**src/rtl/register_dump_unit_pkg.sv**
```systemverilog
// Shared widths, dump FSM encoding and beat payload for the register dump unit.
package register_dump_unit_pkg;

  localparam int unsigned REG_ADDR_W = 5;
  localparam int unsigned NUM_REGS   = 32;
  localparam int unsigned DATA_W     = 32;

  // Dump FSM states (2-bit encoding)
  typedef enum logic [1:0] {
    ST_IDLE    = 2'd0,
    ST_CAPTURE = 2'd1,
    ST_SEND    = 2'd2,
    ST_DONE    = 2'd3
  } dump_state_t;

  // One {index, value} beat as it appears on the debug stream
  typedef struct packed {
    logic [REG_ADDR_W-1:0] index;
    logic [DATA_W-1:0]     data;
  } beat_t;

endpackage

```
**src/rtl/register_dump_unit_if.sv**
```systemverilog
// Valid/ready beat stream from the dump unit to the debug/trace link.
interface register_dump_unit_if #(
  parameter int unsigned SIZE   = 32,
  parameter int unsigned ADDR_W = 5
);

  logic              out_valid;
  logic              out_ready;
  logic [ADDR_W-1:0] out_index;
  logic [SIZE-1:0]   out_data;

  // Producer side (dump unit)
  modport master (
    output out_valid,
    output out_index,
    output out_data,
    input  out_ready
  );

  // Consumer side (trace link)
  modport slave (
    input  out_valid,
    input  out_index,
    input  out_data,
    output out_ready
  );

endinterface

```
**src/rtl/register_dump_unit.sv**
```systemverilog
// Walks the register bank read port r0..r(NREGS-1) and streams each register
// as one {index, value} beat. Read-only with respect to the bank.
module register_dump_unit
  import register_dump_unit_pkg::*;
#(
  parameter int unsigned SIZE   = DATA_W,
  parameter int unsigned NREGS  = NUM_REGS,
  parameter int unsigned ADDR_W = REG_ADDR_W
) (
  input  logic                        clock,
  input  logic                        reset,
  input  logic                        start,
  input  logic                        abort,
  output logic [ADDR_W-1:0]           rd_addr,
  input  logic [SIZE-1:0]             rd_data,
  register_dump_unit_if.master        stream,
  output logic                        busy,
  output logic                        done
);

  localparam logic [ADDR_W-1:0] LAST_IDX = ADDR_W'(NREGS - 1);

  dump_state_t       state;
  logic [ADDR_W-1:0] idx;

  // The bank read address is the walk counter itself
  assign rd_addr = idx;

  // Dump FSM, walk counter and beat holding registers
  always_ff @(posedge clock) begin
    if (reset) begin
      state           <= ST_IDLE;
      idx             <= '0;
      stream.out_valid <= 1'b0;
      stream.out_index <= '0;
      stream.out_data  <= '0;
      busy            <= 1'b0;
      done            <= 1'b0;
    end else begin
      done <= 1'b0;
      if (abort && (state != ST_IDLE)) begin
        // Abort wins over any handshake in the same cycle; no done follows
        state            <= ST_IDLE;
        idx              <= '0;
        stream.out_valid <= 1'b0;
        busy             <= 1'b0;
      end else begin
        case (state)
          ST_IDLE: begin
            if (start) begin
              idx   <= '0;
              busy  <= 1'b1;
              state <= ST_CAPTURE;
            end
          end
          ST_CAPTURE: begin
            stream.out_data  <= rd_data;
            stream.out_index <= idx;
            stream.out_valid <= 1'b1;
            state            <= ST_SEND;
          end
          ST_SEND: begin
            if (stream.out_valid && stream.out_ready) begin
              stream.out_valid <= 1'b0;
              if (idx == LAST_IDX) begin
                // Last beat taken: no increment, so idx never wraps
                busy  <= 1'b0;
                done  <= 1'b1;
                state <= ST_DONE;
              end else begin
                idx   <= idx + ADDR_W'(1);
                state <= ST_CAPTURE;
              end
            end
          end
          ST_DONE: begin
            idx   <= '0;
            state <= ST_IDLE;
          end
          default: begin
            state <= ST_IDLE;
          end
        endcase
      end
    end
  end

endmodule
```
**src/flat_wrapper.sv**
```systemverilog
// flat-port wrapper written by rule: the top's interface ports become plain ports
module register_dump_unit_flat import register_dump_unit_pkg::*;
#(
  parameter int unsigned SIZE   = DATA_W,
  parameter int unsigned NREGS  = NUM_REGS,
  parameter int unsigned ADDR_W = REG_ADDR_W
)
  (clock, reset, start, abort, rd_addr, rd_data, busy, done, stream_out_valid, stream_out_index, stream_out_data, stream_out_ready);
  register_dump_unit_if #(.SIZE(SIZE), .ADDR_W(ADDR_W)) stream_i ();
  input  logic clock;
  input  logic reset;
  input  logic start;
  input  logic abort;
  output logic [ADDR_W-1:0] rd_addr;
  input  logic [SIZE-1:0] rd_data;
  output logic busy;
  output logic done;
  output wire logic [$bits(stream_i.out_valid)-1:0] stream_out_valid;
  output wire logic [$bits(stream_i.out_index)-1:0] stream_out_index;
  output wire logic [$bits(stream_i.out_data)-1:0] stream_out_data;
  input wire logic [$bits(stream_i.out_ready)-1:0] stream_out_ready;
  assign stream_out_valid = stream_i.out_valid;
  assign stream_out_index = stream_i.out_index;
  assign stream_out_data = stream_i.out_data;
  assign stream_i.out_ready = stream_out_ready;
  register_dump_unit #(.SIZE(SIZE), .NREGS(NREGS), .ADDR_W(ADDR_W)) u_core (.clock(clock), .reset(reset), .start(start), .abort(abort), .rd_addr(rd_addr), .rd_data(rd_data), .stream(stream_i), .busy(busy), .done(done));
endmodule
```
**config.mk**
```make
export PLATFORM = asap7
export DESIGN_NAME = register_dump_unit_flat
export DESIGN_NICKNAME = d
export VERILOG_FILES = /design/src/rtl/register_dump_unit_pkg.sv /design/src/rtl/register_dump_unit_if.sv /design/src/rtl/register_dump_unit.sv /design/src/flat_wrapper.sv
export SDC_FILE = /design/constraint.sdc
export NUM_CORES = 1
export LEC_CHECK = 0
export ABC_AREA = 0
export BUFFER_PORTS_ARGS = -buffer_cell BUFx2_ASAP7_75t_R
export CORE_MARGIN = 1
export CORE_UTILIZATION = 44
export CORNER = WC
export DETAILED_ROUTE_END_ITERATION = 8
export PLACE_DENSITY = 0.71
export SYNTH_ARGS = -nofsm -noshare
export SYNTH_HDL_FRONTEND = slang
export SYNTH_SLANG_ARGS = --single-unit
export TNS_END_PERCENT = 100
```
**constraint.sdc**
```tcl
# times in ps, capacitances in fF
create_clock -name clock -period 1150 [get_ports clock]
set_clock_uncertainty 15 [all_clocks]
set_input_delay 230 -clock clock [delete_from_list [all_inputs] [get_ports clock]]
set_output_delay 230 -clock clock [all_outputs]
set_load 5 [all_outputs]
```
==> impl_metrics.py, run 1 <==
metrics = {
    "cts": {
        "clockRootBuffer": "BUFx2",
        "clk_path_buf_depth": 2,
        "cts_resized": 0,
        "clkTransAtPathRegs_ps": 65,
        "cts_setup_buffers": 0,
        "htree_levels": 2,
        "holdBufCountCts": 0,
        "cts.sinks": 47,
        "cts_tree": "built",
        "cts_buffers": 5,
        "clk_latency_ps": 82,
    },
    "detailed_routing": {
        "totalWireLength_um": 593,
        "route.antenna.remaining_nets": 0,
        "drt_iter0_drc": 85,
        "m4_length_um": 73,
        "wl_m3_um": 242,
        "vias": 2269,
        "avgViaCountPerCell": 6.05,
        "wl_per_cell_um": 1.58,
        "drc": 0,
        "m2Wirelength_um": 240,
        "firstDrtPassIters": 2,
    },
    "power": {
        "total_power_mw": 0.0783,
        "leakage_nw": 503,
        "irDropWorstVdd_uv": 626,
        "pwr_density_cell_nw_per_um2": 2100,
    },
    "worst_setup_path": {
        "cp.depth": 2,
        "cp_data_required_time_ps": 905,
        "crit_fanout": 8,
        "critical-path-top-delay-family": "flip-flops",
        "critPathMaxStageDelay_ps": 134,
        "crit_buf_inv": 2,
        "rr_startpoint": "u_core.state[0]",
        "r2r_cells": 4,
        "cp_data_arrival_time_ps": 311,
        "crit_start": "u_core.rd_addr[0]",
        "critPathKind": "flop to output port",
        "crit_chain": "INVx1 > BUFx2",
        "startpoint_type": "flop",
        "endpoint_kind": "output port",
        "cpMaxStageDelayCell": "DFFHQNx1",
    },
    "final_layout": {
        "final_util": 0.497,
        "final_cell_mix": "BUFx2, INVx1, DFFHQNx1",
        "syn2layout_area_growth_pct": 10.9,
        "n_fill_cell": 415,
        "mostFrequentLayoutCell": "BUFx2",
        "drive_above_1_share": 0.588,
        "antenna_cells": 0,
        "fin_nets": 347,
        "seqCellArea_um2": 13.7,
        "multiInputGateArea_um2": 12.6,
        "fin_area_um2": 37.3,
    },
    "timing": {
        "worst_slew_pin_slew_ps": 181,
        "finalSetupViolCount": 0,
        "rsz0062_at_grt": "no",
        "fin_crit_sh": 0.484,
        "max_slew_margin": 0.435,
        "max_freq_mhz": 1800,
        "tns_ps": 0,
        "worst_slack_ps": 594,
        "slew_viol_final": 0,
        "period_minus_slack_ps": 556,
        "hold_viol_final": 0,
    },
    "synthesis": {
        "syn_inst": 275,
        "seq_area_frac_synth": 0.407,
        "synth_cell_types": 27,
        "synth_fp_nets": 312,
        "ys_seq_elements": 47,
        "yosysWarnings": 1,
        "synth.avg_cell_area_um2": 0.122,
        "mappedNetlistArea_um2": 33.7,
    },
    "grt": {
        "grt_use_total": 0.0628,
        "grt_max_degree": 35,
        "first_global_vias": 2151,
        "overflow": 0,
        "grtUsagem3": 0.109,
        "top_usage_layer": "M2",
        "grt_use_m2": 0.145,
        "grt_first_pass_wirelength_um": 932,
        "m4_usage": 0.0298,
    },
    "worst_hold_path": {
        "min_delay_path_depth": 2,
        "hold_class": "flop to flop",
        "hp-start": "u_core.rd_addr[4]",
    },
    "placement": {
        "dpl_cell_area_um2": 36.6,
        "routabilityCongestion": 0.524,
        "io_buffers": 81,
        "hpwlAfterDp_um": 437,
        "place_ws_ps": 566,
    },
    "die": {
        "ios": 82,
        "die_h_um": 10.7,
        "rows": 32,
        "core_um2": 75.1,
        "initial_core_util": 0.448,
        "die_w_um": 10.7,
        "dieArea_um2": 115,
    },
    "flow_run": {
        "drv_cap": 0,
    },
    "run_status": {
        "outcome": "complete, no violations",
    },
}
## flip-flops by register name, indices dropped and copies added, names as in the netlist
signal / count
u_core.state: 2
u_core.stream.out_data: 32
u_core.stream.out_valid: 1
u_core.done: 1
u_core.busy: 1
u_core.rd_addr: 5
u_core.stream.out_index: 5
## per-stage QoR
step                std cells  hold slack (ps)
floorplan                 275             89.2
global placement          367             94.8
detailed placement        367             95.0
CTS                       375             94.4
global route              375              100
finish                    375             94.2
## routing by layer
metal,part of all wire,up-vias
M1,-,925
M2,0.40,1164
M3,0.41,137
M4,0.12,43
M5,0.062,0
M6,0,0
M7,0,-
## layout make-up
| class | instances | area share |
|---|---|---|
| Sequential cell | 47 | 0.367 |
| Multi-Input combinational cell | 120 | 0.337 |
| Timing Repair Buffer | 83 | 0.162 |
| Inverter | 53 | 0.0641 |
| Tap cell | 64 | 0.0500 |
| Clock buffer | 8 | 0.0191 |
## Yosys cell counts
cell      count  area, µm²
BUFx5         2      0.233
AOI21x1       1      0.117
OR4x2         3      0.350
BUFx2        16       1.17
AO31x2        1      0.233
AND2x2        2      0.175
BUFx3        31       2.71
OR2x2        33       2.89
OA21x2        7      0.714
DFFHQNx1     47       13.7
AND4x1        2      0.204
BUFx6f        5      0.729
INVx1        50       2.19
OA211x2      42       4.90
AO32x1        3      0.350
AND3x1        7      0.612
AOI211x1      1      0.175
INVx2         2      0.117
AO21x1        1     0.0875
NAND2x1       9      0.787
INVx4         1     0.0875
NOR3x1        2      0.321
BUFx4f        1      0.117
AND5x1        2      0.233
OR3x2         1      0.102
OAI21x1       1      0.117
OR5x1         2      0.233
## worst min-delay path, stage by stage, from the launching register on
cell and delay, ps:
DFFHQNx1 101, OAI21x1 17, AND4x1 23
## report_power, final
part,leakage [nW],internal (mW),switching [mW]
Combinational,370,0.00750,0.00878
Clock,10.8,0.00767,0.0116
Sequential,122,0.0411,0.00111
Total,503,0.0563,0.0215
## path summary, 6_finish.rpt
check | end | slack, ps
worst max-delay path | rd_addr[0] | 594
worst max register to register | u_core.stream.out_data[9] | 607
worst min register to register | u_core.rd_addr[4] | 94
worst min-delay path | u_core.rd_addr[4] | 94
## cells by family after synthesis
group                  share of synthesized area
AO/OA/AOI/OAI                              0.199
buffers and inverters                      0.218
flip-flops                                 0.407
AND/OR/NAND/NOR                            0.175
No activity file was read; power rests on OpenSTA's default activity.
==> run 2: changes to the inputs <==
==> constraint.sdc (replaced) <==
# times in ps, capacitances in fF
create_clock -name clock -period 560 [get_ports clock]
set_clock_uncertainty 15 [all_clocks]
set_input_delay 112 -clock clock [delete_from_list [all_inputs] [get_ports clock]]
set_output_delay 112 -clock clock [all_outputs]
set_load 5 [all_outputs]
==> run 2 against run 1 <==
  * Clock power grew 110%
  * Routed wire length grew 3.0%
  * First-iteration DRC count shrank 38%
  * Largest cell class unchanged
==> impl_metrics.py, run 2 (synthesis gave the netlist of run 1 again) <==
metrics = {
    "final_layout": {
        "top_register": "u_core.stream.out_data",
        "final_cell_mix": "BUFx2, INVx1, DFFHQNx1",
        "syn2layout_area_growth_pct": 11.3,
        "fin_nets": 348,
        "drive_above_1_share": 0.590,
        "final_util": 0.499,
        "n_fill_cell": 411,
        "antenna_cells": 0,
        "largest_reg_flops": 32,
        "mostFrequentLayoutCell": "BUFx2",
    },
    "grt": {
        "grt_first_pass_wirelength_um": 963,
        "top_usage_layer": "M2",
        "grt_use_m2": 0.148,
        "grt_use_total": 0.0649,
        "grtUsagem3": 0.115,
        "m4_usage": 0.0291,
        "first_global_vias": 2229,
        "grt_max_degree": 41,
        "overflow": 0,
    },
    "timing": {
        "period_minus_slack_ps": 458,
        "finalSetupViolCount": 0,
        "max_slew_margin": 0.418,
        "hold_viol_final": 0,
        "fin_crit_sh": 0.818,
        "tns_ps": 0,
        "max_freq_mhz": 2180,
        "worst_slew_pin_slew_ps": 186,
        "rsz0062_at_grt": "no",
        "slew_viol_final": 0,
    },
    "worst_setup_path": {
        "rr_startpoint": "u_core.state[0]",
        "critPathKind": "flop to flop",
        "reg2reg_slack_ps": 102,
        "reg2reg_to": "u_core.stream.out_data[25]",
        "crit_chain": "INVx1 > AND3x1 > BUFx3 > OA211x2",
        "critical-path-top-delay-family": "buffers and inverters",
        "crit_buf_inv": 2,
        "cp_data_required_time_ps": 606,
        "r2r_cells": 4,
        "crit_end": "u_core.stream.out_data[25]",
        "critPathMaxStageDelay_ps": 140,
        "cp.depth": 4,
        "crit_fanout": 40,
        "cpMaxStageDelayCell": "DFFHQNx1",
        "endpoint_kind": "flop",
        "crit_start": "u_core.state[0]",
        "startpoint_type": "flop",
        "cp_data_arrival_time_ps": 504,
    },
    "power": {
        "pwr_density_cell_nw_per_um2": 4330,
        "irDropWorstVdd_uv": 947,
        "leakage_nw": 506,
    },
    "cts": {
        "clk_path_buf_depth": 2,
        "cts.sinks": 47,
        "cts_tree": "built",
        "holdBufCountCts": 0,
        "clk_latency_ps": 82,
        "cts_setup_buffers": 0,
        "cts_resized": 0,
        "htree_levels": 2,
        "cts_buffers": 5,
        "clkTransAtPathRegs_ps": 65,
        "clockRootBuffer": "BUFx2",
    },
    "die": {
        "die_h_um": 10.7,
        "rows": 32,
        "initial_core_util": 0.448,
        "die_w_um": 10.7,
        "core_um2": 75.1,
        "ios": 82,
        "dieArea_um2": 115,
    },
    "placement": {
        "hpwlAfterDp_um": 437,
        "io_buffers": 81,
        "routabilityCongestion": 0.525,
    },
    "detailed_routing": {
        "totalWireLength_um": 611,
        "drc": 0,
        "firstDrtPassIters": 2,
        "avgViaCountPerCell": 6.03,
        "route.antenna.remaining_nets": 0,
        "wl_per_cell_um": 1.63,
        "drt_iter0_drc": 53,
        "vias": 2268,
    },
    "worst_hold_path": {
        "hold_class": "input port to flop",
    },
    "flow_run": {
        "drv_cap": 0,
    },
    "run_status": {
        "outcome": "complete, no violations",
    },
}
[run 2: cell count changes in the layout (fill, tap and decap cells not counted)]
| cell | change |
|---|---|
| BUFx3 | +1 |
| INVx3 | +1 |
| BUFx2 | -2 |
| BUFx4f | +1 |
[run 2: worst min-delay path: cells and delay by family]
| kind | cells | cell delay (ps) |
|---|---|---|
| AOI/OAI and AO/OA | 1 | 29 |
| and+or+nand+nor | 1 | 23 |
| buffers and inverters | 1 | 26 |
[run 2: where the power goes]
group	switching [mW]	internal, mW
clock	0.0249	0.0163
sequential	0.00178	0.0845
combinational	0.0186	0.0155
total	0.0453	0.116
[run 2: cell type report]
type                    instances  area, µm²  area share
clock inverters                 1     0.0729     0.00195
flip-flops and latches         47       13.7       0.366
inverters                      53       2.39      0.0638
repair buffers                 84       6.14       0.164
well taps                      64       1.87      0.0498
multi-input cells             120       12.6       0.336
clock buffers                   7      0.685      0.0183
[run 2: worst min path at each step]
stage | slack (ps) | depth (start not counted) | from | endpoint
detailed placement | 99 | 2 | u_core.stream.out_data[11] | u_core.stream.out_data[11]
finish | 61 | 3 | start | u_core.state[0]
global route | 54 | 3 | start | u_core.state[0]
CTS | 57 | 3 | start | u_core.state[0]
global placement | 99 | 2 | u_core.stream.out_data[10] | u_core.stream.out_data[10]
floorplan | 89 | 2 | u_core.rd_addr[4] | u_core.rd_addr[4]
[run 2: stage by stage]
step / worst slack (ps) / std cells / hold WS (ps) / cell area [µm²] / power (mW)
after detailed placement: 118 / 368 / 98.7 / 36.7 / 0.124
after floorplan: 178 / 275 / 89.2 / 33.7 / 0.121
final: 102 / 376 / 60.8 / 37.5 / 0.162
after CTS: 104 / 376 / 56.6 / 37.5 / 0.163
after global placement: 121 / 368 / 98.5 / 36.7 / 0.124
after global routing: 82.5 / 376 / 54.0 / 37.5 / 0.168
[run 2: layer usage]
metal | share of wire | wire length [µm]
M7 | 0 | 0
M6 | 0 | 0
M5 | 0.061 | 37
M4 | 0.12 | 73
M3 | 0.41 | 252
M2 | 0.41 | 248
==> run 3: changes to the inputs <==
==> constraint.sdc (replaced) <==
# times in ps, capacitances in fF
create_clock -name clock -period 436 [get_ports clock]
set_clock_uncertainty 15 [all_clocks]
set_input_delay 87.2 -clock clock [delete_from_list [all_inputs] [get_ports clock]]
set_output_delay 87.2 -clock clock [all_outputs]
set_load 5 [all_outputs]
==> run 3 against run 2 <==
  * Clock power increased by 3%
  * Cell count is 0.80% higher
  * Routed wire length down 2.5%
  * Sequential share of layout area barely moved
  * Worst hold slack lost 21 ps
  * Flip-flop and latch count unchanged
  * Highest routed layer unchanged
  * Power is 22% higher
  * First-iteration DRC count is 17% higher
  * Largest power group unchanged
==> impl_metrics.py, run 3 (synthesis gave the netlist of run 1 again) <==
metrics = {
    "worst_setup_path": {
        "startpoint_type": "flop",
        "endpoint_kind": "output port",
        "critical-path-top-delay-family": "flip-flops",
        "crit_fanout": 8,
        "critPathKind": "flop to output port",
        "cp_data_arrival_time_ps": 309,
        "crit_buf_inv": 2,
        "crit_chain": "INVx1 > BUFx2",
        "cpMaxStageDelayCell": "DFFHQNx1",
        "critPathMaxStageDelay_ps": 133,
        "cp_data_required_time_ps": 334,
        "reg2reg_slack_ps": 38,
    },
    "timing": {
        "hold_viol_final": 0,
        "fin_crit_sh": 0.943,
        "finalSetupViolCount": 0,
        "tns_ps": 0,
        "rsz0062_at_grt": "no",
        "max_freq_mhz": 2430,
        "max_slew_margin": 0.457,
        "slew_viol_final": 0,
        "worst_slew_pin_slew_ps": 174,
        "period_minus_slack_ps": 411,
        "worst_slack_ps": 24.7,
    },
    "detailed_routing": {
        "drt_iter0_drc": 62,
        "route.antenna.remaining_nets": 0,
        "vias": 2250,
        "wl_per_cell_um": 1.57,
        "drc": 0,
        "firstDrtPassIters": 2,
        "totalWireLength_um": 596,
        "avgViaCountPerCell": 5.94,
    },
    "cts": {
        "cts_resized": 0,
        "holdBufCountCts": 0,
        "cts_setup_buffers": 0,
        "clk_latency_ps": 82,
        "cts_tree": "built",
        "cts_buffers": 5,
        "cts.sinks": 47,
        "clockRootBuffer": "BUFx2",
        "clk_path_buf_depth": 2,
        "clkTransAtPathRegs_ps": 63,
        "htree_levels": 2,
    },
    "grt": {
        "first_global_vias": 2237,
        "grt_first_pass_wirelength_um": 964,
        "overflow": 0,
        "grt_use_total": 0.0651,
        "grt_max_degree": 35,
    },
    "die": {
        "initial_core_util": 0.448,
        "die_h_um": 10.7,
        "ios": 82,
        "dieArea_um2": 115,
        "rows": 32,
        "die_w_um": 10.7,
        "core_um2": 75.1,
    },
    "placement": {
        "routabilityCongestion": 0.527,
        "place_ws_ps": 45.0,
        "hpwlAfterDp_um": 444,
        "io_buffers": 81,
        "dpl_cell_area_um2": 37.0,
    },
    "final_layout": {
        "antenna_cells": 0,
        "top_register": "u_core.stream.out_data",
        "seqCellArea_um2": 13.7,
        "multiInputGateArea_um2": 12.6,
        "mostFrequentLayoutCell": "BUFx2",
        "n_fill_cell": 404,
        "syn2layout_area_growth_pct": 11.4,
        "drive_above_1_share": 0.594,
        "final_cell_mix": "BUFx2, INVx1, DFFHQNx1",
        "fin_nets": 352,
        "largest_reg_flops": 32,
        "fin_area_um2": 37.5,
    },
    "power": {
        "leakage_nw": 505,
        "pwr_density_cell_nw_per_um2": 5280,
        "irDropWorstVdd_uv": 1110,
    },
    "flow_run": {
        "drv_cap": 0,
    },
    "run_status": {
        "outcome": "complete, no violations",
    },
    "worst_hold_path": {
        "hold_class": "input port to flop",
    },
}
## run 3: cell types whose count changed in the layout (fill, tap and decap cells not counted)
| cell | change |
|---|---|
| BUFx10 | -1 |
| BUFx4f | -1 |
| BUFx3 | -1 |
| BUFx2 | +6 |
## run 3: through the flow
stage                     cells   util  hold slack [ps]  power [mW]
after global placement      372  0.492             97.5       0.160
after floorplan             275      -             89.2       0.155
after CTS                   379  0.499             34.9       0.200
final                       379  0.499             39.7       0.198
after detailed placement    372  0.492             97.8       0.160
after global routing        379  0.499             34.5       0.205
## run 3: per-layer routing
layer / part of all wire / track usage / up-vias / routed length [µm]
M7: 0 / 0 / - / 0
M2: 0.41 / 0.146 / 1142 / 243
M6: 0 / 0 / 0 / 0
M5: 0.065 / 0.0309 / 0 / 39
M3: 0.41 / 0.116 / 128 / 245
M4: 0.11 / 0.0298 / 46 / 67
M1: - / - / 934 / -
## run 3: worst reg2reg max path, delay by kind of cell, from the launching register on
family,cells,stage delay [ps]
and+or+nand+nor,2,184
buffers and inverters,1,32
DFF,1,118
AOI/OAI and AO/OA,1,54
## run 3: worst paths after layout
path / startpoint / end / depth (start not counted)
worst min-delay path: start / u_core.state[0] / 3
worst min register to register: u_core.rd_addr[4] / u_core.rd_addr[4] / 2
worst max-delay path: u_core.rd_addr[0] / rd_addr[0] / 2
worst max register to register: u_core.state[1] / u_core.stream.out_data[19] / 4
## run 3: area by class of cell
cell class                 instances  area share
sequential                        47       0.366
tap                               64      0.0498
inverter                          53      0.0638
clock inverter                     1     0.00194
timing repair buffer              88       0.171
multi-input combinational        120       0.336
clock buffer                       6      0.0117
## run 3: report_power, final
part | switching (mW) | internal [mW] | total [mW]
registers | 0.00191 | 0.108 | 0.111
logic | 0.0243 | 0.0202 | 0.0449
clock network | 0.0306 | 0.0118 | 0.0425
